This design was run with a modified .lib file in place of the original IHP SG13G2 PDK's. Gate delays, capacitances and power were changed (see the excerpt below), so these are not the results of the original IHP SG13G2. The PDK's .lef, .gds and wire RC files are unchanged.

--- src/rtl/mmio_pkg.sv ---
// Shared constants for the MMIO responder: register offsets, bit positions and the default window base.
package mmio_pkg;

    localparam logic [7:0] MMIO_BASE_DEFAULT = 8'hF0;

    localparam logic [3:0] MMIO_STATUS    = 4'd0;
    localparam logic [3:0] MMIO_TXDATA    = 4'd1;
    localparam logic [3:0] MMIO_CYCLE     = 4'd2;
    localparam logic [3:0] MMIO_TIMER_CMP = 4'd3;
    localparam logic [3:0] MMIO_CTRL      = 4'd4;
    localparam logic [3:0] MMIO_HALT      = 4'd5;

    localparam int unsigned STATUS_FULL_BIT  = 0;
    localparam int unsigned STATUS_EMPTY_BIT = 1;
    localparam int unsigned STATUS_IRQ_BIT   = 2;
    localparam int unsigned STATUS_OVF_BIT   = 3;
    localparam int unsigned STATUS_COUNT_LSB = 4;
    localparam int unsigned STATUS_COUNT_W   = 4;

    localparam int unsigned CTRL_TIMER_EN_BIT = 0;

    // STATUS count field is 4 bits wide; deeper FIFOs report 15.
    function automatic logic [3:0] sat_count4(input int unsigned count);
        return (count > 15) ? 4'hF : 4'(count);
    endfunction

endpackage

--- src/rtl/tx_fifo.sv ---
// Synchronous byte FIFO for the console TX path; head is visible without bypass.
module tx_fifo #(
    parameter int unsigned DEPTH = 8,
    parameter int unsigned WIDTH = 8
) (
    input  logic                     clk,
    input  logic                     reset,
    input  logic                     push_i,
    input  logic [WIDTH-1:0]         data_i,
    input  logic                     pop_i,
    output logic [WIDTH-1:0]         head_o,
    output logic                     full_o,
    output logic                     empty_o,
    output logic [$clog2(DEPTH):0]   count_o
);

    localparam int unsigned PTR_W = $clog2(DEPTH);
    localparam int unsigned CNT_W = PTR_W + 1;

    logic [WIDTH-1:0] mem_q [DEPTH];
    logic [PTR_W-1:0] wr_ptr_q, rd_ptr_q;
    logic [CNT_W-1:0] count_q, count_d;
    logic             do_push, do_pop;

    assign empty_o = (count_q == '0);
    assign full_o  = (count_q == CNT_W'(DEPTH));
    assign do_pop  = pop_i & ~empty_o;
    // A pop on the same edge frees a slot, so a full FIFO still accepts the push.
    assign do_push = push_i & (~full_o | do_pop);
    assign head_o  = mem_q[rd_ptr_q];
    assign count_o = count_q;

    always_comb begin
        count_d = count_q;
        if (do_push && !do_pop) begin
            count_d = count_q + CNT_W'(1);
        end else if (do_pop && !do_push) begin
            count_d = count_q - CNT_W'(1);
        end
    end

    always_ff @(posedge clk or posedge reset) begin
        if (reset) begin
            for (int unsigned i = 0; i < DEPTH; i++) begin
                mem_q[i] <= '0;
            end
            wr_ptr_q <= '0;
            rd_ptr_q <= '0;
            count_q  <= '0;
        end else begin
            if (do_push) begin
                mem_q[wr_ptr_q] <= data_i;
                wr_ptr_q        <= wr_ptr_q + PTR_W'(1);
            end
            if (do_pop) begin
                rd_ptr_q <= rd_ptr_q + PTR_W'(1);
            end
            count_q <= count_d;
        end
    end

endmodule

--- src/rtl/mmio_responder.sv ---
// Data-bus responder: claims a 16-word MMIO window (console FIFO, cycle counter,
// compare timer, halt flag) and passes every other access through to data memory.
module mmio_responder
    import mmio_pkg::*;
#(
    parameter int unsigned           DATA_WIDTH = 32,
    parameter int unsigned           ADDR_WIDTH = 8,
    parameter logic [ADDR_WIDTH-1:0] MMIO_BASE  = ADDR_WIDTH'(MMIO_BASE_DEFAULT),
    parameter int unsigned           FIFO_DEPTH = 8
) (
    input  logic                  clk,
    input  logic                  reset,
    input  logic [ADDR_WIDTH-1:0] data_address,
    input  logic [DATA_WIDTH-1:0] write_data,
    input  logic                  write_enable,
    output logic [DATA_WIDTH-1:0] read_data,
    output logic                  mem_write_enable,
    input  logic [DATA_WIDTH-1:0] mem_read_data,
    output logic [7:0]            tx_data,
    output logic                  tx_valid,
    input  logic                  tx_ready,
    output logic                  irq,
    output logic                  halt
);

    localparam int unsigned CNT_W = $clog2(FIFO_DEPTH) + 1;

    logic [ADDR_WIDTH-1:0] rel_addr;
    logic [3:0]            offset;
    logic                  hit, wr_hit;
    logic                  wr_status, wr_txdata, wr_cmp, wr_ctrl, wr_halt;

    assign rel_addr  = data_address - MMIO_BASE;
    assign hit       = (data_address >= MMIO_BASE) && (rel_addr < ADDR_WIDTH'(16));
    assign offset    = rel_addr[3:0];
    assign wr_hit    = write_enable & hit;
    assign wr_status = wr_hit && (offset == MMIO_STATUS);
    assign wr_txdata = wr_hit && (offset == MMIO_TXDATA);
    assign wr_cmp    = wr_hit && (offset == MMIO_TIMER_CMP);
    assign wr_ctrl   = wr_hit && (offset == MMIO_CTRL);
    assign wr_halt   = wr_hit && (offset == MMIO_HALT);

    assign mem_write_enable = write_enable & ~hit;

    logic             fifo_pop, fifo_full, fifo_empty;
    logic [CNT_W-1:0] fifo_count;

    assign fifo_pop = tx_valid & tx_ready;
    assign tx_valid = ~fifo_empty;

    tx_fifo #(
        .DEPTH (FIFO_DEPTH),
        .WIDTH (8)
    ) u_tx_fifo (
        .clk     (clk),
        .reset   (reset),
        .push_i  (wr_txdata),
        .data_i  (write_data[7:0]),
        .pop_i   (fifo_pop),
        .head_o  (tx_data),
        .full_o  (fifo_full),
        .empty_o (fifo_empty),
        .count_o (fifo_count)
    );

    logic [DATA_WIDTH-1:0] cycle_q, cycle_d, cmp_q, cmp_d;
    logic                  timer_en_q, timer_en_d;
    logic                  irq_q, irq_d, ovf_q, ovf_d, halt_q, halt_d;

    // Next-state for counter, timer, sticky flags; timer set overrides a same-edge W1C.
    always_comb begin
        cycle_d    = cycle_q + DATA_WIDTH'(1);
        cmp_d      = cmp_q;
        timer_en_d = timer_en_q;
        irq_d      = irq_q;
        ovf_d      = ovf_q;
        halt_d     = halt_q;
        if (wr_status) begin
            if (write_data[STATUS_IRQ_BIT]) irq_d = 1'b0;
            if (write_data[STATUS_OVF_BIT]) ovf_d = 1'b0;
        end
        if (timer_en_q && (cycle_q == cmp_q)) irq_d = 1'b1;
        if (wr_txdata && fifo_full && !fifo_pop) ovf_d = 1'b1;
        if (wr_cmp) cmp_d = write_data;
        if (wr_ctrl) timer_en_d = write_data[CTRL_TIMER_EN_BIT];
        if (wr_halt) halt_d = 1'b1;
    end

    always_ff @(posedge clk or posedge reset) begin
        if (reset) begin
            cycle_q    <= '0;
            cmp_q      <= '0;
            timer_en_q <= 1'b0;
            irq_q      <= 1'b0;
            ovf_q      <= 1'b0;
            halt_q     <= 1'b0;
        end else begin
            cycle_q    <= cycle_d;
            cmp_q      <= cmp_d;
            timer_en_q <= timer_en_d;
            irq_q      <= irq_d;
            ovf_q      <= ovf_d;
            halt_q     <= halt_d;
        end
    end

    assign irq  = irq_q;
    assign halt = halt_q;

    logic [DATA_WIDTH-1:0] reg_rdata;

    always_comb begin
        reg_rdata = '0;
        case (offset)
            MMIO_STATUS: begin
                reg_rdata[STATUS_FULL_BIT]  = fifo_full;
                reg_rdata[STATUS_EMPTY_BIT] = fifo_empty;
                reg_rdata[STATUS_IRQ_BIT]   = irq_q;
                reg_rdata[STATUS_OVF_BIT]   = ovf_q;
                reg_rdata[STATUS_COUNT_LSB +: STATUS_COUNT_W] = sat_count4(32'(fifo_count));
            end
            MMIO_CYCLE:     reg_rdata = cycle_q;
            MMIO_TIMER_CMP: reg_rdata = cmp_q;
            MMIO_CTRL:      reg_rdata[CTRL_TIMER_EN_BIT] = timer_en_q;
            MMIO_HALT:      reg_rdata[0] = halt_q;
            default:        reg_rdata = '0;
        endcase
    end

    assign read_data = hit ? reg_rdata : mem_read_data;

endmodule

--- config.mk ---
export PLATFORM = ihp-sg13g2
export DESIGN_NAME = mmio_responder
export DESIGN_NICKNAME = d
export VERILOG_FILES = /design/src/rtl/mmio_pkg.sv /design/src/rtl/tx_fifo.sv /design/src/rtl/mmio_responder.sv
export SDC_FILE = /design/constraint.sdc
export NUM_CORES = 1
export LEC_CHECK = 0
export BUFFER_PORTS_ARGS = -buffer_cell sg13g2_buf_2
export CORE_AREA = 17 17 256 259
export CTS_BUF_LIST = sg13g2_buf_4 sg13g2_buf_8 sg13g2_buf_16
export DETAILED_ROUTE_END_ITERATION = 10
export DIE_AREA = 0 0 273 276
export LIB_FILES = /design/modified/sg13g2_stdcell_typ_1p20V_25C.lib
export SYNTH_ARGS = -nofsm -noshare
export SYNTH_HDL_FRONTEND = slang
export SYNTH_HIERARCHICAL = 1
export SYNTH_SLANG_ARGS = --single-unit
--- constraint.sdc ---
create_clock -name clk -period 3.5 [get_ports clk]
set_input_delay 0.7 -clock clk [delete_from_list [all_inputs] [get_ports clk]]
set_output_delay 0.7 -clock clk [all_outputs]
set_load 0.01 [all_outputs]
--- ihp-sg13g2_excerpts/config.mk ---
# From ihp-sg13g2/config.mk (excerpt)
# The design's config.mk overrides what is set with ?=.
export DONT_USE_CELLS += \
sg13g2_lgcp_1 \
sg13g2_sighold \
sg13g2_slgcp_1 \
sg13g2_dfrbp_2
export MIN_ROUTING_LAYER    ?= Metal2
export MAX_ROUTING_LAYER    ?= Metal5
--- ihp-sg13g2_excerpts/tech.lef ---
# From ihp-sg13g2/lef/sg13g2_tech.lef (excerpt)
LAYER Metal1
  TYPE ROUTING ;
  DIRECTION HORIZONTAL ;
  PITCH 0.42 ;
  WIDTH 0.16 ;
END Metal1
LAYER Metal2
  TYPE ROUTING ;
  DIRECTION VERTICAL ;
  PITCH 0.48 ;
  WIDTH 0.20 ;
END Metal2
LAYER Metal3
  TYPE ROUTING ;
  DIRECTION HORIZONTAL ;
  PITCH 0.42 ;
  WIDTH 0.20 ;
END Metal3
LAYER Metal4
  TYPE ROUTING ;
  DIRECTION VERTICAL ;
  PITCH 0.48 ;
  WIDTH 0.20 ;
END Metal4
LAYER Metal5
  TYPE ROUTING ;
  DIRECTION HORIZONTAL ;
  PITCH 0.42 ;
  WIDTH 0.20 ;
END Metal5
# From ihp-sg13g2/lef/sg13g2_stdcell.lef (excerpt)
SITE CoreSite
  CLASS CORE ;
  SIZE 0.48 BY 3.78 ;
END CoreSite
--- ihp-sg13g2_excerpts/setRC.tcl ---
# From ihp-sg13g2/setRC.tcl (excerpt)
# Resistance in kohm and capacitance in pF, per um of wire. Final timing uses extracted values instead.
set_layer_rc -layer Metal2 -resistance 2.53519E-03 -capacitance 1.69121E-04
set_layer_rc -layer Metal3 -resistance 1.54329E-03 -capacitance 1.82832E-04
set_layer_rc -layer Metal4 -resistance 6.31424E-04 -capacitance 1.66454E-04
set_layer_rc -layer Metal5 -resistance 6.84051E-04 -capacitance 8.57431E-05
set_wire_rc -signal -resistance 2.07259E-03 -capacitance 1.73072E-04
set_wire_rc -clock -resistance 2.48603E-03 -capacitance 1.44812E-04
--- ihp-sg13g2_excerpts/modified/cells.lib ---
/* Modified .lib (not the original IHP SG13G2 values) */
/* Excerpt of the modified library that the flow read. Cells: for some kinds of gate, the type with
   the most total area after synthesis (run 1). It also covers part of the worst setup path after
   synthesis (run 1). Some of that path's arcs have their delay table, with only the index points
   near the path's slews and loads. Where several tables fit an arc's edges, the slowest sets its
   delay; tables that set no delay on this path are left out. Further tables are examples, with
   their first few index points only. Other cells, attributes and tables are omitted. */
/* /design/modified/sg13g2_stdcell_typ_1p20V_25C.lib (modified) */
library (sg13g2_stdcell_typ_1p20V_25C) {
  delay_model : table_lookup;
  capacitive_load_unit (1,pf);
  leakage_power_unit : "1pW";
  time_unit : "1ns";
  voltage_unit : "1V";
  nom_voltage : 1.2;
  power_lut_template (POWER_7x7ds1) {
    variable_1 : input_transition_time;
    variable_2 : total_output_net_capacitance;
  }
  lu_table_template (TIMING_DELAY_7x7ds1) {
    variable_1 : input_net_transition;
    variable_2 : total_output_net_capacitance;
  }
  power_lut_template (passive_POWER_7x1ds1) {
    variable_1 : input_transition_time;
  }
  cell (sg13g2_a22oi_1) {
    area : 10.8486;
    cell_leakage_power : 133.31;
    pin (Y) {
      direction : "output";
      function : "!((A1*A2)+(B1*B2))";
      timing () {
        related_pin : "A1";
        timing_sense : negative_unate;
        timing_type : combinational;
        cell_rise (TIMING_DELAY_7x7ds1) {
          index_1 ("0.0186, 0.0966");
          index_2 ("0.001, 0.0234");
          values ( \
            "0.0870612, 0.298735", \
            "0.132065, 0.352358" \
          );
        }
      }
    }
    pin (A1) {
      direction : "input";
      capacitance : 0.00226564;
      rise_capacitance : 0.00224882;
      fall_capacitance : 0.00228245;
    }
    pin (A2) {
      direction : "input";
      capacitance : 0.00225985;
      rise_capacitance : 0.00229735;
      fall_capacitance : 0.00222236;
    }
    pin (B1) {
      direction : "input";
      capacitance : 0.00221765;
      rise_capacitance : 0.00231779;
      fall_capacitance : 0.00211751;
    }
    pin (B2) {
      direction : "input";
      capacitance : 0.00220123;
      rise_capacitance : 0.00224752;
      fall_capacitance : 0.00215496;
    }
  }
  cell (sg13g2_and3_1) {
    area : 12.7008;
    cell_leakage_power : 118.796;
    pin (X) {
      direction : "output";
      function : "(A*B*C)";
    }
    pin (A) {
      direction : "input";
      capacitance : 0.00218072;
      rise_capacitance : 0.0021746;
      fall_capacitance : 0.00218683;
    }
    pin (B) {
      direction : "input";
      capacitance : 0.00216239;
      rise_capacitance : 0.00219862;
      fall_capacitance : 0.00212617;
    }
    pin (C) {
      direction : "input";
      capacitance : 0.00216933;
      rise_capacitance : 0.00221588;
      fall_capacitance : 0.00212278;
    }
  }
  cell (sg13g2_and4_1) {
    area : 14.5152;
    pin (X) {
      direction : "output";
      function : "(A*B*C*D)";
      timing () {
        related_pin : "D";
        timing_sense : positive_unate;
        timing_type : combinational;
        cell_rise (TIMING_DELAY_7x7ds1) {
          index_1 ("0.0186, 0.0966");
          index_2 ("0.001, 0.0234");
          values ( \
            "0.199727, 0.318196", \
            "0.239695, 0.358713" \
          );
        }
      }
    }
    pin (A) {
      direction : "input";
      capacitance : 0.002038;
      rise_capacitance : 0.0020265;
      fall_capacitance : 0.0020495;
    }
    pin (B) {
      direction : "input";
      capacitance : 0.00214638;
      rise_capacitance : 0.00217602;
      fall_capacitance : 0.00211673;
    }
    pin (C) {
      direction : "input";
      capacitance : 0.00214242;
      rise_capacitance : 0.00218007;
      fall_capacitance : 0.00210477;
    }
    pin (D) {
      direction : "input";
      capacitance : 0.00214927;
      rise_capacitance : 0.00219504;
      fall_capacitance : 0.00210349;
    }
  }
  cell (sg13g2_buf_1) {
    area : 7.2576;
    cell_leakage_power : 55.1585;
    pin (X) {
      direction : "output";
      function : "A";
      timing () {
        related_pin : "A";
        timing_sense : positive_unate;
        timing_type : combinational;
        cell_rise (TIMING_DELAY_7x7ds1) {
          index_1 ("0.0186, 0.0966, 0.174, 0.3294");
          index_2 ("0.001, 0.0234, 0.039");
          values ( \
            "0.0884676, 0.205261, 0.282826", \
            "0.147694, 0.265626, 0.343317", \
            "0.184743, 0.303987, 0.381531", \
            "0.236576, 0.360813, 0.438211" \
          );
        }
      }
    }
    pin (A) {
      direction : "input";
      capacitance : 0.00201442;
      rise_capacitance : 0.00204053;
      fall_capacitance : 0.0019883;
    }
  }
  cell (sg13g2_buf_4) {
    area : 14.5152;
    pin (X) {
      direction : "output";
      function : "A";
      timing () {
        related_pin : "A";
        timing_sense : positive_unate;
        timing_type : combinational;
        cell_fall (TIMING_DELAY_7x7ds1) {
          index_1 ("0.0966, 0.174");
          index_2 ("0.001, 0.0936");
          values ( \
            "0.177724, 0.293798", \
            "0.221655, 0.341441" \
          );
        }
      }
    }
    pin (A) {
      direction : "input";
      capacitance : 0.00329491;
      rise_capacitance : 0.00343469;
      fall_capacitance : 0.00315515;
    }
  }
  cell (sg13g2_dfrbpq_1) {
    area : 48.9888;
    cell_leakage_power : 270.573;
    pin (Q) {
      direction : "output";
      function : "IQ";
      timing () {
        related_pin : "CLK";
        timing_sense : non_unate;
        timing_type : rising_edge;
        cell_rise (TIMING_DELAY_7x7ds1) {
          index_1 ("0.0186, 0.0966, 0.174");
          index_2 ("0.001, 0.0234");
          values ( \
            "0.168817, 0.23928", \
            "0.209394, 0.280478", \
            "0.237116, 0.30807" \
          );
        }
      }
    }
    pin (CLK) {
      direction : "input";
      capacitance : 0.00213265;
      rise_capacitance : 0.0022864;
      fall_capacitance : 0.00195328;
      internal_power () {
        rise_power (passive_POWER_7x1ds1) {
          index_1 ("0.0186, 0.0966, 0.174");
          values ( \
            "0.0203261, 0.0196153, 0.0196639" \
          );
        }
      }
    }
    pin (D) {
      direction : "input";
      capacitance : 0.00109311;
      rise_capacitance : 0.00108534;
      fall_capacitance : 0.00110088;
    }
    pin (RESET_B) {
      direction : "input";
      capacitance : 0.00391673;
      rise_capacitance : 0.00392437;
      fall_capacitance : 0.00391035;
    }
    ff (IQ,IQN) {
      clear : "RESET_B'";
      clocked_on : "CLK";
      next_state : "D";
    }
  }
  cell (sg13g2_inv_1) {
    area : 5.4432;
    cell_leakage_power : 33.3917;
    pin (Y) {
      direction : "output";
      function : "!(A)";
      timing () {
        related_pin : "A";
        timing_sense : negative_unate;
        timing_type : combinational;
        cell_rise (TIMING_DELAY_7x7ds1) {
          index_1 ("0.0186, 0.0966");
          index_2 ("0.001, 0.0234, 0.039");
          values ( \
            "0.0306414, 0.126496, 0.190924", \
            "0.0593518, 0.189795, 0.25679" \
          );
        }
      }
    }
    pin (A) {
      direction : "input";
      capacitance : 0.00212191;
      rise_capacitance : 0.00216021;
      fall_capacitance : 0.00208363;
    }
  }
  cell (sg13g2_mux2_1) {
    area : 18.144;
    cell_leakage_power : 140.413;
    pin (X) {
      direction : "output";
      function : "(!S*A0)+(S*A1)";
      timing () {
        related_pin : "S";
        timing_sense : negative_unate;
        timing_type : combinational;
        when : "(A0 * !A1)";
        cell_rise (TIMING_DELAY_7x7ds1) {
          index_1 ("0.0186, 0.0966");
          index_2 ("0.001, 0.0234, 0.039");
          values ( \
            "0.189522, 0.303079, 0.374719", \
            "0.244135, 0.357863, 0.429526" \
          );
        }
      }
      internal_power () {
        related_pin : "S";
        rise_power (POWER_7x7ds1) {
          index_1 ("0.0186, 0.0966");
          index_2 ("0.001, 0.0234, 0.039");
          values ( \
            "0.0106198, 0.0110651, 0.0110973", \
            "0.010513, 0.0109357, 0.011004" \
          );
        }
      }
    }
    pin (A0) {
      direction : "input";
      capacitance : 0.00241908;
      rise_capacitance : 0.00245602;
      fall_capacitance : 0.00238213;
    }
    pin (A1) {
      direction : "input";
      capacitance : 0.00250961;
      rise_capacitance : 0.0025464;
      fall_capacitance : 0.00247282;
    }
    pin (S) {
      direction : "input";
      capacitance : 0.00439377;
      rise_capacitance : 0.00443403;
      fall_capacitance : 0.00435351;
    }
  }
  cell (sg13g2_nand2_1) {
    area : 7.2576;
    cell_leakage_power : 41.4353;
    pin (Y) {
      direction : "output";
      function : "!(A*B)";
      timing () {
        related_pin : "B";
        timing_sense : negative_unate;
        timing_type : combinational;
        cell_fall (TIMING_DELAY_7x7ds1) {
          index_1 ("0.0966, 0.174");
          index_2 ("0.001, 0.0234");
          values ( \
            "0.0990927, 0.274", \
            "0.122792, 0.325956" \
          );
        }
      }
    }
    pin (A) {
      direction : "input";
      capacitance : 0.00297251;
      rise_capacitance : 0.00301547;
      fall_capacitance : 0.00292955;
    }
    pin (B) {
      direction : "input";
      capacitance : 0.00306746;
      rise_capacitance : 0.00318891;
      fall_capacitance : 0.00294601;
    }
  }
  cell (sg13g2_nand4_1) {
    area : 10.8864;
    pin (Y) {
      direction : "output";
      function : "!(A*B*C*D)";
      timing () {
        related_pin : "B";
        timing_sense : negative_unate;
        timing_type : combinational;
        cell_fall (TIMING_DELAY_7x7ds1) {
          index_1 ("0.174, 0.3294");
          index_2 ("0.001, 0.0234");
          values ( \
            "0.19179, 0.517248", \
            "0.235999, 0.608934" \
          );
        }
      }
    }
    pin (A) {
      direction : "input";
      capacitance : 0.00295716;
      rise_capacitance : 0.00298954;
      fall_capacitance : 0.00292477;
    }
    pin (B) {
      direction : "input";
      capacitance : 0.00310065;
      rise_capacitance : 0.00320019;
      fall_capacitance : 0.0030011;
    }
    pin (C) {
      direction : "input";
      capacitance : 0.00311994;
      rise_capacitance : 0.00323257;
      fall_capacitance : 0.00300731;
    }
    pin (D) {
      direction : "input";
      capacitance : 0.00308932;
      rise_capacitance : 0.00321491;
      fall_capacitance : 0.00296374;
    }
  }
  cell (sg13g2_nor2b_1) {
    area : 9.072;
    pin (Y) {
      direction : "output";
      function : "!(A+!B_N)";
      timing () {
        related_pin : "A";
        timing_sense : negative_unate;
        timing_type : combinational;
        cell_rise (TIMING_DELAY_7x7ds1) {
          index_1 ("0.0186, 0.0966");
          index_2 ("0.001, 0.0234, 0.039");
          values ( \
            "0.0646393, 0.307601, 0.472608", \
            "0.106605, 0.372149, 0.537367" \
          );
        }
      }
    }
    pin (A) {
      direction : "input";
      capacitance : 0.00198797;
      rise_capacitance : 0.00203822;
      fall_capacitance : 0.00193771;
    }
    pin (B_N) {
      direction : "input";
      capacitance : 0.00154083;
      rise_capacitance : 0.00156137;
      fall_capacitance : 0.0015203;
    }
  }
  cell (sg13g2_nor4_1) {
    area : 10.8864;
    cell_leakage_power : 81.8047;
    pin (Y) {
      direction : "output";
      function : "!(A+B+C+D)";
    }
    pin (A) {
      direction : "input";
      capacitance : 0.00203099;
      rise_capacitance : 0.00200763;
      fall_capacitance : 0.00205434;
    }
    pin (B) {
      direction : "input";
      capacitance : 0.00204204;
      rise_capacitance : 0.00203583;
      fall_capacitance : 0.00204824;
    }
    pin (C) {
      direction : "input";
      capacitance : 0.00202118;
      rise_capacitance : 0.0020306;
      fall_capacitance : 0.00201177;
    }
    pin (D) {
      direction : "input";
      capacitance : 0.00192616;
      rise_capacitance : 0.00198863;
      fall_capacitance : 0.0018637;
    }
  }
  cell (sg13g2_o21ai_1) {
    area : 9.072;
    cell_leakage_power : 98.7792;
    pin (Y) {
      direction : "output";
      function : "!((A1+A2)*B1)";
      timing () {
        related_pin : "A1";
        timing_sense : negative_unate;
        timing_type : combinational;
        cell_rise (TIMING_DELAY_7x7ds1) {
          index_1 ("0.0186, 0.0966");
          index_2 ("0.001, 0.0234");
          values ( \
            "0.0969202, 0.324259", \
            "0.138255, 0.371246" \
          );
        }
      }
    }
    pin (A1) {
      direction : "input";
      capacitance : 0.00279839;
      rise_capacitance : 0.00287527;
      fall_capacitance : 0.0027215;
    }
    pin (A2) {
      direction : "input";
      capacitance : 0.0027727;
      rise_capacitance : 0.00292786;
      fall_capacitance : 0.00261754;
    }
    pin (B1) {
      direction : "input";
      capacitance : 0.00266399;
      rise_capacitance : 0.00273868;
      fall_capacitance : 0.0025893;
    }
  }
  cell (sg13g2_or4_1) {
    area : 14.5152;
    cell_leakage_power : 99.2872;
    pin (X) {
      direction : "output";
      function : "(A+B+C+D)";
      timing () {
        related_pin : "A";
        timing_sense : positive_unate;
        timing_type : combinational;
        cell_rise (TIMING_DELAY_7x7ds1) {
          index_1 ("0.0186, 0.0966");
          index_2 ("0.001, 0.0234");
          values ( \
            "0.083762, 0.170117", \
            "0.137181, 0.223346" \
          );
        }
      }
    }
    pin (A) {
      direction : "input";
      capacitance : 0.00191501;
      rise_capacitance : 0.00192475;
      fall_capacitance : 0.00190526;
    }
    pin (B) {
      direction : "input";
      capacitance : 0.00184789;
      rise_capacitance : 0.00187387;
      fall_capacitance : 0.00182192;
    }
    pin (C) {
      direction : "input";
      capacitance : 0.00182365;
      rise_capacitance : 0.00186137;
      fall_capacitance : 0.00178593;
    }
    pin (D) {
      direction : "input";
      capacitance : 0.00176289;
      rise_capacitance : 0.00184006;
      fall_capacitance : 0.00168573;
    }
  }
  cell (sg13g2_xnor2_1) {
    area : 14.5152;
    cell_leakage_power : 99.3312;
    pin (Y) {
      direction : "output";
      function : "!(A^B)";
      timing () {
        related_pin : "A";
        timing_sense : non_unate;
        timing_type : combinational;
        cell_rise (TIMING_DELAY_7x7ds1) {
          index_1 ("0.0186, 0.0966, 0.174");
          index_2 ("0.001, 0.0234");
          values ( \
            "0.0543961, 0.186415", \
            "0.0819378, 0.218583", \
            "0.0990472, 0.246367" \
          );
        }
      }
      internal_power () {
        related_pin : "B";
        rise_power (POWER_7x7ds1) {
          index_1 ("0.0186, 0.0966");
          index_2 ("0.001, 0.0234");
          values ( \
            "0.00970469, 0.00966435", \
            "0.00929331, 0.00948565" \
          );
        }
      }
    }
    pin (A) {
      direction : "input";
      capacitance : 0.00528448;
      rise_capacitance : 0.00531568;
      fall_capacitance : 0.00525328;
    }
    pin (B) {
      direction : "input";
      capacitance : 0.00478301;
      rise_capacitance : 0.00480303;
      fall_capacitance : 0.00476299;
    }
  }
}
The following results are with the modified .lib, not the original.
The excerpt's cells in the synthesized netlist (run 1) --
Cells by type:
- dfrbpq_1 | number 142, total area 6956.4 sq um
- mux2_1 | number 108, total area 1959.6 sq um
- xnor2_1 | number 37, total area 537.1 sq um
- nand2_1 | number 51, total area 370.1 sq um
- a22oi_1 | number 34, total area 368.9 sq um
- o21ai_1 | number 30, total area 272.2 sq um
- buf_1 | number 33, total area 239.5 sq um
- buf_4 | number 16, total area 232.2 sq um
- nand4_1 | number 18, total area 196.0 sq um
- nor4_1 | number 10, total area 108.9 sq um
- and3_1 | number 7, total area 88.9 sq um
- inv_1 | number 15, total area 81.6 sq um
- and4_1 | number 5, total area 72.6 sq um
- nor2b_1 | number 5, total area 45.4 sq um
- or4_1 | number 2, total area 29.0 sq um
- other types (19) | number 128, total area 1963.2 sq um
- total | number 641, total area 13521.4 sq um

Worst setup path after synthesis (run 1), arc by arc --
Ideal clock, no wire load.
Launch: path kind input port to flip-flop, arrival at the input port 0.7000 ns
Arc by arc:
- and4_1 | pins D -> X, transitions rise -> rise, input transition 0.0000 ns, fanout 1, load 0.0020 pF, arc delay 0.1957 ns, arrival at the output 0.8957 ns
- buf_1 | pins A -> X, transitions rise -> rise, input transition 0.0500 ns, fanout 4, load 0.0119 pF, arc delay 0.1692 ns, arrival at the output 1.0649 ns
- nand2_1 | pins B -> Y, transitions rise -> fall, input transition 0.1045 ns, fanout 2, load 0.0042 pF, arc delay 0.1270 ns, arrival at the output 1.1919 ns
- nor2b_1 | pins A -> Y, transitions fall -> rise, input transition 0.0758 ns, fanout 6, load 0.0154 pF, arc delay 0.2619 ns, arrival at the output 1.4538 ns
- buf_1 | pins A -> X, transitions rise -> rise, input transition 0.2718 ns, fanout 10, load 0.0294 pF, arc delay 0.3696 ns, arrival at the output 1.8233 ns
- nand4_1 | pins B -> Y, transitions rise -> fall, input transition 0.2305 ns, fanout 1, load 0.0032 pF, arc delay 0.2408 ns, arrival at the output 2.0642 ns
- buf_4 | pins A -> X, transitions fall -> fall, input transition 0.1647 ns, fanout 8, load 0.0348 pF, arc delay 0.2600 ns, arrival at the output 2.3241 ns
- mux2_1 | pins S -> X, transitions fall -> rise, input transition 0.0816 ns, fanout 1, load 0.0011 pF, arc delay 0.2340 ns, arrival at the output 2.5582 ns
At the end point: data arrival time 2.5582 ns, required time 3.3674 ns, setup slack 0.8093 ns

The following results are with the modified .lib, not the original.
==> reports/results.tsv, run 1 <==
metric	value	unit
first drt pass iteration count	4	
# Taps	0	
Die Wd	273	um
GRT Residual Overflow	0	
clock-pin slew of the registers on the worst-case setup and hold paths	50	ps
Placed Cells	793	
worst relative slew slack	0.7677	
core area	56810	um2
filler cell count	3716	
HPWL after detailed placement	22.73	mm
Net Count, Synth	717	
DIE HEIGHT	276	um
Flop pwr share	0.587	
synthesis-to-finish area growth	21.88	%
Worst Hold Path EP	cmp_q[27]	
kind of start point of the critical path	input port	
CTS tree	built	
synth warn	4	
Max VDD drop	3.147	mV
# clock sinks	142	
Hold WC Path Type	input port to register	
failing checks	max-fanout violations	
R2R depth	7	
f_max	295.6	MHz
Routed WL	29.35	mm
Hold Violations, Final	0	
Port Buf Inserts	119	
worst hold path depth	2	
Detail Route Antenna Nets	0	
Clock Latency Late Sink	710	ps
Combinational Power Share	0.086	
Clk pwr share	0.327	
Worst R2R Start	u_tx_fifo/count_o[0]	
CP required	2800	ps
Final #Nets	921	
power density cells	433.9	nW/um2
vias per cell	6.477	
hold wc startpoint	write_data[27]	
Clock Path Buffers	3	
reg-to-reg slack, setup	960	ps
Worst Max-Slew Pin Slew	582.4	ps
num rows	63	
RSZ-0062 raised after global routing	false	
Fin Hold WS	286.9	ps
most common cell after layout, fill and taps aside	dfrbpq_1	
DRC viols	0	
Antenna Cells	0	
Initial Util	0.2380	
crit-path max FO	8	
Num CTS Buffers	49	
Register Area	6956	um2
NetSw	0.0007674	W
cell internal pwr	0.006382	W
Critical R2R Capture	u_tx_fifo/count_o[3]	
#FFs+latches synth	142	
MaxCap Viol Count	0	
initial antenna violation count	0	
maximum number of pins on one net before global-route repair	17	
Non-Filler Instances	857	
WL/cell	34.25	um
clk root buf	buf_8	
Slew Viols, Final	0	
area of the mapped netlist	13520	um2
fin crit share	0.9665	
Ports	120	
Iteration-0 DRC Markers	311	
worst path arrival time	2680	ps
max-fanout violation count	1	
top_reg_cell synth	dfrbpq_1	
synthesized instance count	641	
gr usage total	0.05107	
Critical Path End Type	primary output	
leakage power	2602	nW
status	finished with violations	
minimum clock period	3383	ps
gpl congestion	0.4586	
Fin Setup TNS	0	ps
Final setup viols	0	
Multi-input gate area	5866	um2
most frequent cells in the layout	dfrbpq_1, buf_2, mux2_1	
Worst Setup Path Type	input port to primary output	
clock skew	9.318	ps
sequential share of the synthesized area	0.5145	
first-pass GRT wire length	43.84	mm
Sw Ratio	0.1073	
H-tree depth	5	
fraction of layout cells with a size suffix above 1	0.2404	
Synth Area per Inst	21.10	um2
vias in the first global route	5856	
Unique masters post-synth	34	
die footprint	75350	um2
Vias	5551	
==> cell families after synthesis <==
logic type	count (synthesis)	share of synthesized area
multiplexers	124	0.1900
AND/OR/NAND/NOR	148	0.1065
flip-flops	142	0.5145
XOR/XNOR	68	0.07300
buffers and inverters	75	0.05260
AO/OA/AOI/OAI	84	0.06338
==> worst max path at each step <==
stage	cells after the start	startpoint	slack [ps]	to
2_1_floorplan	8	data_address[4]	810	u_tx_fifo/mem_q[16]
3_3_place_gp	9	data_address[1]	80	read_data[5]
3_5_place_dp	9	data_address[1]	70	read_data[5]
4_1_cts	9	data_address[1]	70	read_data[5]
5_1_grt	8	data_address[3]	20	read_data[1]
6_report	8	data_address[3]	120	read_data[1]
==> routing by layer <==
metal,track usage,up-vias,wire (um)
Metal1,-,2850,-
Metal2,0.1300,2618,16130
Metal3,0.07731,81,12390
Metal4,0.001901,2,822
Metal5,0,-,2
==> power by group through the flow <==
stage | clock network, W | logic [W] | registers [W]
after CTS | 0.00235 | 0.000614 | 0.00420
after global routing | 0.00243 | 0.000649 | 0.00420
final | 0.00234 | 0.000614 | 0.00420
after global placement | 0 | 0.000605 | 0.00426
after detailed placement | 0 | 0.000609 | 0.00426
after floorplan | 0 | 0.000480 | 0.00424
==> synth_stat cells (12+ instances only) <==
cell type | instances | share of area
nand3_1 | 12 | 0.0081
nand4_1 | 18 | 0.014
xor2_1 | 31 | 0.033
xnor2_1 | 37 | 0.040
mux2_1 | 108 | 0.14
o21ai_1 | 30 | 0.020
a22oi_1 | 34 | 0.027
buf_1 | 33 | 0.018
mux4_1 | 16 | 0.045
dfrbpq_1 | 142 | 0.51
buf_4 | 16 | 0.017
nand2_1 | 51 | 0.027
inv_1 | 15 | 0.0060
==> per-stage QoR <==
stage	worst slack [ps]	utilization	total power [W]	instance area (um2)
6_report	117.3	0.2901	0.007152	16480
5_1_grt	20.67	0.2901	0.007286	16480
4_1_cts	66.44	0.2895	0.007161	16440
3_5_place_dp	69.00	0.2616	0.004869	14860
3_3_place_gp	80.34	0.2616	0.004862	14860
2_1_floorplan	809.3	-	0.004722	13520
==> sequential cells by signal (all words and copies together), names as in the netlist <==
| signal | cells |
|---|---|
| u_tx_fifo/mem_q | 64 |
| halt | 1 |
| u_tx_fifo/rd_ptr_q | 3 |
| u_tx_fifo/count_o | 4 |
| ovf_q | 1 |
| cmp_q | 32 |
| timer_en_q | 1 |
| cycle_q | 32 |
| irq | 1 |
| u_tx_fifo/wr_ptr_q | 3 |
==> worst max-delay path, cell delays in order <==
cell and delay, ps:
buf_2 130, nor4_1 340, buf_1 450, buf_1 310, a22oi_1 190, a21oi_1 230, a21o_1 170, buf_2 160
==> layout make-up <==
| cell class | instances | area share |
|---|---|---|
| Clock inverter | 14 | 0.004624 |
| Clock buffer | 49 | 0.09126 |
| Multi-Input combinational cell | 424 | 0.3559 |
| Sequential cell | 142 | 0.4221 |
| Inverter | 15 | 0.004954 |
| Timing Repair Buffer | 213 | 0.1212 |
==> what timing repair did <==
| action | in CTS | in global routing |
|---|---|---|
| hold buffers | 0 | 0 |
| gates resized for setup | 0 | 3 |
| setup buffers | 0 | 1 |
| endpoints found under the setup margin | 0 | 5 |
Power figures use the tool's default switching activity.
==> inputs of run 2 (changes only) <==
--- a/config.mk
+++ b/config.mk
@@ -5,11 +5,11 @@
 export SDC_FILE = /design/constraint.sdc
 export NUM_CORES = 1
 export LEC_CHECK = 0
-export BUFFER_PORTS_ARGS = -buffer_cell sg13g2_buf_2
 export CORE_AREA = 17 17 256 259
 export CTS_BUF_LIST = sg13g2_buf_4 sg13g2_buf_8 sg13g2_buf_16
 export DETAILED_ROUTE_END_ITERATION = 10
 export DIE_AREA = 0 0 273 276
+export DONT_BUFFER_PORTS = 1
 export LIB_FILES = /design/modified/sg13g2_stdcell_typ_1p20V_25C.lib
 export SYNTH_ARGS = -nofsm -noshare
 export SYNTH_HDL_FRONTEND = slang
The following results are with the modified .lib, not the original.
==> run 2 against run 1 <==
Effect of this change:
- the run still ends with max-fanout violations unresolved
- clock power hardly changed
- clock skew fell by 1.1 ps
- combinational power down 11%
- sequential share of layout area rose by 4.0 points
- worst setup slack improved by 52 ps
- final area is 8.7% lower
- largest power group unchanged
- highest routed layer is now Metal4
==> reports/results.tsv, run 2 (same netlist as run 1, synthesis figures left out) <==
metric	value	unit
status	finished with violations	
failing checks	max-fanout violations	
vias per cell	6.936	
gpl congestion	0.4488	
gr usage total	0.04856	
H-tree depth	5	
largest registers	u_tx_fifo/mem_q x64, cmp_q x32, cycle_q x32	
# Post-CTS Setup Buffers	0	
# clock sinks	142	
GRT Residual Overflow	0	
clock skew	8.238	ps
Flop pwr share	0.594	
core area	56810	um2
fraction of layout cells with a size suffix above 1	0.09583	
RSZ-0062 raised after global routing	false	
worst path arrival time	2630	ps
most common cell after layout, fill and taps aside	dfrbpq_1	
f_max	300.2	MHz
Combinational Power Share	0.077	
HPWL after detailed placement	21.57	mm
maximum number of pins on one net before global-route repair	17	
minimum clock period	3331	ps
initial antenna violation count	0	
Post-Layout Inst Area	15060	um2
Top reg by flops	u_tx_fifo/mem_q	
synthesis-to-finish area growth	11.34	%
clock-pin slew of the registers on the worst-case setup and hold paths	40	ps
first-pass GRT wire length	41.26	mm
NetSw	0.0007313	W
Antenna Cells	0	
Vias	4994	
Final setup viols	0	
Port Buf Inserts	0	
Final #Nets	784	
placed instance area	13480	um2
Max VDD drop	15.70	mV
Worst Setup Path Type	input port to primary output	
MaxCap Viol Count	0	
reg-to-reg slack, setup	1080	ps
hold-fix buffer count after cts	0	
fin crit share	0.9517	
Hold Violations, Final	0	
CP required	2800	ps
Clock Path Buffers	3	
Detail Route Antenna Nets	0	
Clock Latency Late Sink	700	ps
Hold WC Path Type	input port to register	
Initial Util	0.2380	
Clk pwr share	0.329	
R2R depth	6	
Ports	120	
num rows	63	
max-fanout violation count	1	
Worst Max-Slew Pin Slew	533.9	ps
Slew Viols, Final	0	
Critical R2R Capture	u_tx_fifo/mem_q[13]	
Fin Hold WS	176.9	ps
# Taps	0	
die footprint	75350	um2
most frequent cells in the layout	dfrbpq_1, mux2_1, buf_1	
Worst R2R Start	u_tx_fifo/count_o[1]	
hold wc startpoint	write_data[28]	
leakage power	2693	nW
Die Wd	273	um
power density cells	469.5	nW/um2
kind of start point of the critical path	input port	
Routed WL	27.84	mm
WL/cell	38.67	um
first drt pass iteration count	4	
Worst Hold Path EP	cmp_q[28]	
cell internal pwr	0.006334	W
Fin Setup TNS	0	ps
clk root buf	buf_8	
Critical Path End Type	primary output	
Sw Ratio	0.1035	
vias in the first global route	5330	
crit-path max FO	8	
Num CTS Buffers	49	
worst relative slew slack	0.7871	
post-CTS sizing	0	
Iteration-0 DRC Markers	345	
DIE HEIGHT	276	um
CTS tree	built	
worst hold path depth	1	
DRC viols	0	
Largest register FFs	64	
==> run 2: metal layers <==
layer	routed length, um	global-route usage	up-vias
Metal5	0	0	-
Metal4	498	0	0
Metal3	12140	0.07512	67
Metal1	-	-	2559
Metal2	15200	0.1234	2368
==> run 2: final cells by class <==
class,count,area (um2)
Timing Repair Buffer,76,582.4
Multi-Input combinational cell,424,5855
Clock buffer,49,1504
Sequential cell,142,6956
Fill cell,3735,41750
Clock inverter,14,76.20
Inverter,15,81.65
==> run 2: stage by stage <==
step | setup WS (ps) | total power, W | util | std cells
4_1_cts | 217.5 | 0.007081 | 0.2650 | 720
5_1_grt | 42.80 | 0.007188 | 0.2650 | 720
3_5_place_dp | 146.7 | 0.004800 | 0.2372 | 657
6_report | 169.1 | 0.007068 | 0.2650 | 720
2_1_floorplan | 809.3 | 0.004722 | - | 641
3_3_place_gp | 217.4 | 0.004799 | 0.2372 | 657
==> run 2: worst max-delay path by stage <==
stage / startpoint / endpoint / slack (ps)
6_report: data_address[1] / read_data[0] / 170
5_1_grt: data_address[1] / read_data[3] / 40
3_5_place_dp: data_address[1] / cmp_q[4] / 150
4_1_cts: data_address[1] / read_data[0] / 220
2_1_floorplan: data_address[4] / u_tx_fifo/mem_q[16] / 810
3_3_place_gp: data_address[1] / read_data[0] / 220
==> run 2: critical path, cell delays in order <==
cell	delay, ps
inv_1	40
nor4_1	370
buf_1	530
buf_1	330
a22oi_1	160
a21oi_1	260
a21o_1	240
==> run 2: power groups by stage <==
stage / clock network, W / logic, W / registers [W]
floorplan: 0 / 0.000480 / 0.00424
global placement: 0 / 0.000545 / 0.00425
detailed placement: 0 / 0.000545 / 0.00425
CTS: 0.00234 / 0.000547 / 0.00420
global route: 0.00241 / 0.000575 / 0.00420
finish: 0.00232 / 0.000545 / 0.00420
==> inputs of run 3 (changes only) <==
--- a/config.mk
+++ b/config.mk
@@ -11,6 +11,7 @@
 export DIE_AREA = 0 0 273 276
 export DONT_BUFFER_PORTS = 1
 export LIB_FILES = /design/modified/sg13g2_stdcell_typ_1p20V_25C.lib
+export REMOVE_ABC_BUFFERS = 1
 export SYNTH_ARGS = -nofsm -noshare
 export SYNTH_HDL_FRONTEND = slang
 export SYNTH_HIERARCHICAL = 1
The following results are with the modified .lib, not the original.
==> run 3 against run 2 <==
Effect of this change:
- non-clock buffer count rose by 2
- largest cell class unchanged
- the flow still finishes with violations (max-fanout violations)
- count of clock-buffer cells in the layout did not move
- register-to-register slack got worse by 310 ps
- cell count rose by 0.28%
- highest routed layer unchanged
- die area did not move
- hold slack improved by 3.0 ps
- maximum frequency rose by 2.7%
==> reports/results.tsv, run 3 (same netlist as run 1, synthesis figures left out) <==
metric	value	unit
fin crit share	0.9267	
gpl congestion	0.5653	
synthesis-to-finish area growth	12.08	%
Clock Latency Late Sink	700	ps
clock skew	13.34	ps
Iteration-0 DRC Markers	248	
Largest register FFs	64	
first-pass GRT wire length	41.23	mm
kind of start point of the critical path	input port	
maximum number of pins on one net before global-route repair	17	
Final setup viols	0	
filler cell count	3712	
Max VDD drop	4.837	mV
DRC viols	0	
die footprint	75350	um2
crit-path max FO	8	
most common cell after layout, fill and taps aside	dfrbpq_1	
RSZ-0062 raised after global routing	false	
H-tree depth	5	
Placed Cells	659	
DIE HEIGHT	276	um
Slew Viols, Final	0	
minimum clock period	3243	ps
Routed WL	27.65	mm
Detail Route Antenna Nets	0	
f_max	308.3	MHz
leakage power	2694	nW
Die Wd	273	um
Antenna Cells	0	
GRT Residual Overflow	0	
# clock sinks	142	
Final #Nets	786	
num rows	63	
Initial Util	0.2380	
Sw Ratio	0.1066	
WL Metal3	13.25	mm
Worst Max-Slew Pin Slew	832.8	ps
Top reg by flops	u_tx_fifo/mem_q	
Num CTS Buffers	49	
NetSw	0.0007555	W
CP max stage delay	380	ps
Ports	120	
Critical Path End Type	primary output	
slowest CP cell	buf_2	
# Taps	0	
Hold Violations, Final	0	
hold-fix buffer count after cts	0	
MaxCap Viol Count	0	
max-fanout violation count	1	
clk root buf	buf_8	
status	finished with violations	
fraction of layout cells with a size suffix above 1	0.1053	
largest registers	u_tx_fifo/mem_q x64, cmp_q x32, cycle_q x32	
gr usage total	0.04812	
Clock Path Buffers	3	
cell internal pwr	0.006332	W
Metal4 routed WL	178	um
Combinational Power Share	0.076	
WL Metal2	14.22	mm
first drt pass iteration count	4	
critical path's most frequent cell	buf_1	
worst path arrival time	2540	ps
power density cells	467.8	nW/um2
worst relative slew slack	0.6678	
CTS tree	built	
Flop pwr share	0.593	
clock-pin slew of the registers on the worst-case setup and hold paths	50	ps
vias in the first global route	5373	
WL/cell	38.29	um
Total Power	0.007090	W
Port Buf Inserts	0	
initial antenna violation count	0	
Non-Filler Instances	722	
HPWL after detailed placement	21.05	mm
Vias	4936	
CP required	2800	ps
Hold WC Path Type	input port to register	
cells along the critical path	inv_1, nor4_1, buf_2, buf_1, buf_1, a22oi_1, o21ai_1	
most frequent cells in the layout	dfrbpq_1, mux2_1, buf_1	
failing checks	max-fanout violations	
Worst Setup Path Type	input port to primary output	
Clk pwr share	0.331	
vias per cell	6.837	
core area	56810	um2
-- run 3: metal layers --
metal | GRT usage | share of wire | vias up
Metal1 | - | - | 2571
Metal3 | 0.08537 | 0.48 | 49
Metal5 | 0 | 0 | -
Metal2 | 0.1089 | 0.51 | 2316
Metal4 | 0 | 0.0064 | 0
-- run 3: power groups by stage --
stage	Combinational (W)	Clock (W)	Sequential [W]
finish	0.000538	0.00235	0.00421
global route	0.000569	0.00243	0.00421
CTS	0.000540	0.00235	0.00421
detailed placement	0.000539	0	0.00426
global placement	0.000533	0	0.00426
floorplan	0.000393	0	0.00431
-- run 3: final timing paths --
check / from / to / slack (ps) / depth (start not counted)
worst max-delay path: data_address[1] / read_data[15] / 260 / 7
worst min-delay path: write_data[31] / cmp_q[31] / 180 / 1
worst max register to register: cycle_q[0] / cycle_q[31] / 770 / 5
worst min register to register: u_tx_fifo/rd_ptr_q[2] / u_tx_fifo/rd_ptr_q[2] / 310 / 1
max in group asynchronous: reset / u_tx_fifo/rd_ptr_q[1] / 2140 / 4
min in group asynchronous: reset / u_tx_fifo/mem_q[20] / 260 / 1
-- run 3: metrics by stage --
step	TNS [ps]	cell area [um2]	hold WS, ps	setup slack (ps)	util
floorplan	-65610	12890	288.0	-1005	-
global placement	0	13570	284.2	229.2	0.2389
detailed placement	0	13570	292.4	173.8	0.2389
CTS	0	15150	146.4	165.8	0.2667
global route	0	15160	125.8	29.75	0.2668
finish	0	15160	179.8	256.5	0.2668
-- run 3: area by class of cell --
type / count / area [um2] / share of cell area
sequential: 142 / 6956 / 0.4590
inverter: 15 / 81.65 / 0.005387
multi-input combinational: 424 / 5855 / 0.3863
clock inverter: 14 / 76.20 / 0.005028
timing repair buffer: 78 / 682.2 / 0.04501
clock buffer: 49 / 1504 / 0.09925
-- run 3: worst max-delay path: cells and delay by family --
| family | cells | cell delay [ps] |
|---|---|---|
| AO/OA/AOI/OAI | 2 | 490 |
| buffers and inverters | 4 | 1090 |
| AND/OR/NAND/NOR | 1 | 270 |
-- run 3: what timing repair did --
action	CTS	global route
gates resized for setup	0	1
setup endpoints to repair	0	10
setup buffers	0	0
